File: config.mk
export PLATFORM = ihp-sg13g2
export DESIGN_NAME = phy_rx_deser_align
export DESIGN_NICKNAME = d
export VERILOG_FILES = /design/src/rtl/phy_rx_pkg.sv /design/src/rtl/phy_rx_lane_align.sv /design/src/rtl/phy_rx_deser_align.sv
export SDC_FILE = /design/constraint.sdc
export NUM_CORES = 1
export LEC_CHECK = 0
export BUFFER_PORTS_ARGS = -buffer_cell sg13g2_buf_2
export CELL_PAD_IN_SITES_DETAIL_PLACEMENT = 1
export CELL_PAD_IN_SITES_GLOBAL_PLACEMENT = 1
export CORE_MARGIN = 18
export CORE_UTILIZATION = 50
export CTS_CLUSTER_SIZE = 5
export DETAILED_ROUTE_END_ITERATION = 12
export PLACE_DENSITY_LB_ADDON = 0.12
export SLEW_MARGIN = 0
export SYNTH_ARGS = -nofsm -noshare
export SYNTH_HDL_FRONTEND = slang
export SYNTH_SLANG_ARGS = --single-unit
export TNS_END_PERCENT = 100
File: constraint.sdc
create_clock -name clk_8f -period 1.4 [get_ports clk_8f]
set_input_delay 0.07 -clock clk_8f [delete_from_list [all_inputs] [get_ports clk_8f]]
set_output_delay 0.07 -clock clk_8f [all_outputs]
set_load 0.1 [all_outputs]
File: src/rtl/phy_rx_pkg.sv
// Shared types and defaults for the PHY receive deserialiser / word aligner.
//   lane_state_e     : per-lane alignment state (HUNT, ALIGN, LOCKED)
//   COMMA_DEFAULT    : default alignment / idle symbol
//   LOCK_CNT_DEFAULT : default number of consecutive commas needed for lock
package phy_rx_pkg;

   typedef enum logic [1:0] {
      HUNT   = 2'b00,
      ALIGN  = 2'b01,
      LOCKED = 2'b10
   } lane_state_e;

   localparam logic [7:0] COMMA_DEFAULT    = 8'hBC;
   localparam int         LOCK_CNT_DEFAULT = 4;

endpackage

File: src/rtl/phy_rx_lane_align.sv
// One receive lane: serial-to-parallel shift register, bit/comma counters,
// comma hunt/align/lock FSM and registered word outputs.
//   clk_8f     in  : bit clock, rising edge
//   reset      in  : asynchronous, active-low
//   data_in    in  : serial bit, MSB of each word first
//   relock     in  : synchronous request to drop lock and re-hunt
//   data_out   out : last word captured while locked (held between strobes)
//   valid_out  out : captured word is data, not a comma
//   word_stb   out : one-cycle pulse when data_out/valid_out update
//   locked     out : lane is in LOCKED state
//   locked_nxt out : combinational next value of locked (for the lane-AND)
module phy_rx_lane_align
   import phy_rx_pkg::*;
#(
   parameter int             W        = 8,
   parameter logic [W-1:0]   COMMA    = W'(COMMA_DEFAULT),
   parameter int             LOCK_CNT = LOCK_CNT_DEFAULT
) (
   input  logic         clk_8f,
   input  logic         reset,
   input  logic         data_in,
   input  logic         relock,
   output logic [W-1:0] data_out,
   output logic         valid_out,
   output logic         word_stb,
   output logic         locked,
   output logic         locked_nxt
);

   localparam int BW = $clog2(W);
   localparam int CW = $clog2(LOCK_CNT + 1);

   localparam logic [BW-1:0] BIT_ZERO = {BW{1'b0}};
   localparam logic [BW-1:0] BIT_ONE  = BW'(32'd1);
   localparam logic [BW-1:0] BIT_LAST = BW'(W - 1);
   localparam logic [CW-1:0] CNT_ZERO = {CW{1'b0}};
   localparam logic [CW-1:0] CNT_ONE  = CW'(32'd1);
   localparam logic [CW-1:0] CNT_LOCK = CW'(LOCK_CNT);

   // The oldest bit of the W-bit window is never read again once the next
   // bit arrives, so only W-1 history bits are stored.
   logic [W-2:0]  sr_r;
   logic [BW-1:0] bit_cnt_r;
   logic [CW-1:0] comma_cnt_r;
   lane_state_e   state_r;
   logic [W-1:0]  data_r;
   logic          valid_r;
   logic          stb_r;
   logic          locked_r;

   logic [W-1:0]  nxt_s;
   logic          word_done_s;
   logic          is_comma_s;
   logic [CW-1:0] cnt_inc_s;
   lane_state_e   state_nxt_s;
   logic [BW-1:0] bit_cnt_nxt_s;
   logic [CW-1:0] comma_cnt_nxt_s;
   logic [W-1:0]  data_nxt_s;
   logic          valid_nxt_s;
   logic          stb_nxt_s;

   assign nxt_s       = {sr_r, data_in};
   assign word_done_s = (bit_cnt_r == BIT_LAST);
   assign is_comma_s  = (nxt_s == COMMA);
   assign cnt_inc_s   = comma_cnt_r + CNT_ONE;

   // Next-state and output-register logic for the hunt/align/lock FSM.
   always_comb begin
      state_nxt_s     = state_r;
      bit_cnt_nxt_s   = word_done_s ? BIT_ZERO : (bit_cnt_r + BIT_ONE);
      comma_cnt_nxt_s = comma_cnt_r;
      data_nxt_s      = data_r;
      valid_nxt_s     = valid_r;
      stb_nxt_s       = 1'b0;

      if (relock) begin
         // Relock wins over any word completing this cycle; data_out holds.
         state_nxt_s     = HUNT;
         bit_cnt_nxt_s   = BIT_ZERO;
         comma_cnt_nxt_s = CNT_ZERO;
         valid_nxt_s     = 1'b0;
      end else begin
         case (state_r)
            HUNT: begin
               // Sliding-window search: the comma may end on any bit.
               if (is_comma_s) begin
                  bit_cnt_nxt_s   = BIT_ZERO;
                  comma_cnt_nxt_s = CNT_ONE;
                  state_nxt_s     = (LOCK_CNT == 1) ? LOCKED : ALIGN;
               end else begin
                  state_nxt_s = HUNT;
               end
            end
            ALIGN: begin
               if (word_done_s) begin
                  if (is_comma_s) begin
                     comma_cnt_nxt_s = cnt_inc_s;
                     state_nxt_s     = (cnt_inc_s == CNT_LOCK) ? LOCKED : ALIGN;
                  end else begin
                     comma_cnt_nxt_s = CNT_ZERO;
                     state_nxt_s     = HUNT;
                  end
               end else begin
                  state_nxt_s = ALIGN;
               end
            end
            LOCKED: begin
               // Word boundary is frozen; a straddling comma is just data.
               if (word_done_s) begin
                  data_nxt_s  = nxt_s;
                  valid_nxt_s = !is_comma_s;
                  stb_nxt_s   = 1'b1;
               end else begin
                  state_nxt_s = LOCKED;
               end
            end
            default: begin
               state_nxt_s     = HUNT;
               bit_cnt_nxt_s   = BIT_ZERO;
               comma_cnt_nxt_s = CNT_ZERO;
               valid_nxt_s     = 1'b0;
            end
         endcase
      end
   end

   assign locked_nxt = (state_nxt_s == LOCKED);

   // Lane state, counters, shift register and registered outputs.
   always_ff @(posedge clk_8f or negedge reset) begin
      if (!reset) begin
         sr_r        <= {(W-1){1'b0}};
         bit_cnt_r   <= BIT_ZERO;
         comma_cnt_r <= CNT_ZERO;
         state_r     <= HUNT;
         data_r      <= {W{1'b0}};
         valid_r     <= 1'b0;
         stb_r       <= 1'b0;
         locked_r    <= 1'b0;
      end else begin
         sr_r        <= nxt_s[W-2:0];
         bit_cnt_r   <= bit_cnt_nxt_s;
         comma_cnt_r <= comma_cnt_nxt_s;
         state_r     <= state_nxt_s;
         data_r      <= data_nxt_s;
         valid_r     <= valid_nxt_s;
         stb_r       <= stb_nxt_s;
         locked_r    <= locked_nxt;
      end
   end

   assign data_out  = data_r;
   assign valid_out = valid_r;
   assign word_stb  = stb_r;
   assign locked    = locked_r;

endmodule

File: src/rtl/phy_rx_deser_align.sv
// Multi-lane receive deserialiser with per-lane comma alignment.
//   clk_8f     in  : bit clock, rising edge
//   reset      in  : asynchronous, active-low
//   data_in    in  [LANES]   : serial bit per lane
//   relock     in  [LANES]   : per-lane re-hunt request
//   data_out   out [LANES*W] : lane i word at [i*W +: W]
//   valid_out  out [LANES]   : word is data (not comma)
//   word_stb   out [LANES]   : one-cycle word update pulse
//   locked     out [LANES]   : lane locked
//   all_locked out           : every lane locked (same cycle as locked)
module phy_rx_deser_align
   import phy_rx_pkg::*;
#(
   parameter int           LANES    = 2,
   parameter int           W        = 8,
   parameter logic [W-1:0] COMMA    = W'(COMMA_DEFAULT),
   parameter int           LOCK_CNT = LOCK_CNT_DEFAULT
) (
   input  logic               clk_8f,
   input  logic               reset,
   input  logic [LANES-1:0]   data_in,
   input  logic [LANES-1:0]   relock,
   output logic [LANES*W-1:0] data_out,
   output logic [LANES-1:0]   valid_out,
   output logic [LANES-1:0]   word_stb,
   output logic [LANES-1:0]   locked,
   output logic               all_locked
);

   logic [LANES-1:0] locked_nxt_s;
   logic             all_locked_r;

   for (genvar i = 0; i < LANES; i++) begin : g_lane
      phy_rx_lane_align #(
         .W        (W),
         .COMMA    (COMMA),
         .LOCK_CNT (LOCK_CNT)
      ) u_lane (
         .clk_8f     (clk_8f),
         .reset      (reset),
         .data_in    (data_in[i]),
         .relock     (relock[i]),
         .data_out   (data_out[i*W +: W]),
         .valid_out  (valid_out[i]),
         .word_stb   (word_stb[i]),
         .locked     (locked[i]),
         .locked_nxt (locked_nxt_s[i])
      );
   end

   // Registered from next-state lock so it rises with the last lane's locked.
   always_ff @(posedge clk_8f or negedge reset) begin
      if (!reset) begin
         all_locked_r <= 1'b0;
      end else begin
         all_locked_r <= &locked_nxt_s;
      end
   end

   assign all_locked = all_locked_r;

endmodule

==> impl_metrics.py <==
metrics = {
    "cts": {
        "cts_buffers": 9,
        "clk_pin_slew_worst_paths_ns": 0.04,
        "cts_num_sinks": 51,
        "ctsLongestPathBuffers": 2,
        "cts-resized-gates": 0,
        "clock_tree.root_cell": "buf_4",
        "clock_latency_ns": 0.23,
        "htreeDepth": 3,
        "cts_tree": "done",
    },
    "floorplanning": {
        "fp.dieW_um": 124,
        "initial_core_util_pct": 51.2,
        "die_y_um": 124,
        "die_area_mm2": 0.0155,
        "io-pin-count": 29,
        "fp.coreArea_mm2": 0.00764,
        "taps": 0,
        "core.rowCount": 23,
    },
    "critical_path": {
        "path_cells": "dlygate4sd3_1, buf_2, or2_1, nor3_2, nand4_1, a221oi_1",
        "cp_slowest_cell": "dlygate4sd3_1",
        "r2r_slack_ns": 0.22,
        "crit_type": "input pin to flip-flop",
        "crit_arrival_ns": 1.28,
        "reg2reg_depth": 4,
        "end_kind": "flip-flop",
        "cp-start-kind": "input pin",
        "crit_path_max_fanout": 8,
        "reg2reg_from": "g_lane[0].u_lane.sr_r[1]",
        "reg2reg_to": "all_locked",
        "cp_slowest_stage_delay_ns": 0.36,
        "cp_data_required_time_ns": 1.49,
    },
    "run_status": {
        "run_status": "finished, final reports clean",
    },
    "sta": {
        "setup_tns_ns": 0,
        "max_freq_ghz": 0.836,
        "fin_crit_ns": 1.20,
        "drv_fanout": 0,
        "grt_setup_unrepaired": "no",
        "setup_violations": 0,
        "worst_pin_slew_ns": 0.294,
        "final_hold_viol_count": 0,
        "hold_slack_ns": 0.0243,
        "drv_slew": 0,
        "skew_ns": 0.00825,
        "max-slew-margin-rel_pct": 88.3,
        "fin_crit_sh_pct": 85.5,
        "setup_ws_ns": 0.203,
    },
    "cells_and_area": {
        "synthToLayoutAreaGrowth_pct": 12.0,
        "multi_input_area_mm2": 0.00128,
        "finalNetCount": 238,
        "layout_common_cells": "51 x dfrbpq_1, 28 x buf_2, 16 x mux2_1, 15 x buf_1",
        "finish.utilization_pct": 57.4,
        "final_common_cell": "dfrbpq_1",
        "ff_latch_area_mm2": 0.00250,
        "nFillCells": 466,
        "fin_area_mm2": 0.00438,
        "drive_gt1_share_pct": 17.9,
        "diodes": 0,
    },
    "logic_synthesis": {
        "ys_seq_elements": 51,
        "synthesis.nets": 192,
        "ys_types": 29,
        "yosys_warnings": 1,
        "synth_area_mm2": 0.00391,
        "synth_seq_area_share_pct": 63.8,
        "yosys.area.top_type_share_pct": 63.8,
        "ys_top_cells_by_area": "dfrbpq_1 64%, mux2_1 7.4%, nand3_1 3.0%, nand2_1 2.4%, nor3_1 2.1%",
        "synth_cells": 186,
        "avgSynthCellArea_um2": 21.0,
        "synth_top_cell_by_area": "dfrbpq_1",
    },
    "power": {
        "p_per_area_mw_per_mm2": 621,
        "p_leak_nw": 205,
        "max-vdd-ir-drop_uv": 5730,
    },
    "global_routing": {
        "global_route.overflow_total": 0,
        "antenna_found_initial": 0,
        "groute.usage.overall_pct": 6.13,
        "grt_max_degree": 9,
        "grt_pass1_vias": 1625,
        "grt_pass1_wl_mm": 10.6,
    },
    "min_path": {
        "hold_depth": 2,
        "worstHoldEndpoint": "g_lane[0].u_lane.comma_cnt_r[0]",
        "min_from": "relock[0]",
        "min_path_type": "input pin to flip-flop",
    },
    "detailed_routing": {
        "drt_pass1_iterations": 4,
        "drc": 0,
        "drt_wl_total_mm": 6.38,
        "wl_per_cell_um": 27.2,
        "drtAntennaViolNets": 0,
        "vias": 1489,
        "drtIter0Drc": 61,
        "vias_per_cell": 6.34,
    },
    "job": {
        "maxCapViolCount": 0,
    },
    "placement": {
        "dpl_cell_area_mm2": 0.00419,
        "dpl_worst_slack_ns": 0.259,
        "gp_congestion": 0.486,
        "port_buffers": 28,
        "hpwlAfterDp_mm": 4.92,
    },
}
state kept, by name, summed over array words and instances (netlist names):
register,count
all_locked,1
g_lane.u_lane.bit_cnt_r,6
g_lane.u_lane.comma_cnt_r,6
g_lane.u_lane.data_out,16
g_lane.u_lane.locked,2
g_lane.u_lane.sr_r,14
g_lane.u_lane.state_r,2
g_lane.u_lane.valid_out,2
g_lane.u_lane.word_stb,2
stage by stage:
stage	std cells	total power, mW
final	235	2.72
after global routing	235	2.80
after CTS	235	2.74
after detailed placement	219	2.19
after global placement	219	2.18
after floorplan	186	2.14
repair_timing:
action	CTS	global route
hold endpoints to repair	2	0
setup buffers	0	0
endpoints found under the setup margin	0	0
hold buffers	2	0
power breakdown:
part / switching, mW / internal [mW]
sequential: 0.0268 / 2.01
clock: 0.309 / 0.248
combinational: 0.0928 / 0.0405
how the worst max path moves through the flow:
stage                                        from          to  depth (start not counted)
floorplan                g_lane[0].u_lane.sr_r[1]  all_locked                          4
global placement         g_lane[0].u_lane.sr_r[1]  all_locked                          4
detailed placement  g_lane[0].u_lane.bit_cnt_r[0]  all_locked                          5
CTS                                    data_in[0]  all_locked                          6
global route             g_lane[0].u_lane.sr_r[2]  all_locked                          4
finish                                 data_in[0]  all_locked                          6
critical path: cells and delay by family:
family / cells / cell delay (ns)
and+or+nand+nor: 3 / 0.59
buffers and inverters: 2 / 0.45
AOI/OAI and AO/OA: 1 / 0.18
cell usage after synthesis:
| cell type | n |
|---|---|
| a221oi_1 | 1 |
| a22oi_1 | 2 |
| nor4_2 | 1 |
| a21oi_1 | 7 |
| buf_4 | 2 |
| nor2b_1 | 2 |
| nand3_1 | 13 |
| nor3_1 | 9 |
| nor2_1 | 9 |
| and2_1 | 5 |
| or2_1 | 6 |
| nand2_1 | 13 |
| nand2b_1 | 3 |
| inv_1 | 5 |
| and3_1 | 2 |
| or3_1 | 1 |
| nand4_1 | 7 |
| xnor2_1 | 2 |
| dfrbpq_1 | 51 |
| buf_1 | 6 |
| nor4_1 | 1 |
| a21o_1 | 3 |
| o21ai_1 | 9 |
| xor2_1 | 2 |
| or4_1 | 2 |
| inv_2 | 1 |
| buf_2 | 3 |
| mux2_1 | 16 |
| nor3_2 | 2 |
layer usage:
metal   wire length [µm]  track usage, %  share of wire [%]
Metal2              3850            17.3                 60
Metal3              2490            8.36                 39
Metal4                46               0               0.72
Metal5                 0               0                  0
cell families after synthesis:
group	count (synthesis)	synth area share, %
and+or+nand+nor	76	18.2
DFF	51	63.8
AOI/OAI and AO/OA	22	5.61
buffers and inverters	17	3.43
muxes	16	7.42
xor gates and xnor gates	4	1.48
final cells by class:
type | count | share of cell area [%]
flip-flops and latches | 51 | 57.0
inverters | 6 | 0.787
clock inverters | 5 | 0.621
clock buffers | 9 | 2.98
repair buffers | 46 | 9.36
multi-input cells | 118 | 29.2
Note: power is estimated with default switching activity, not from simulation.
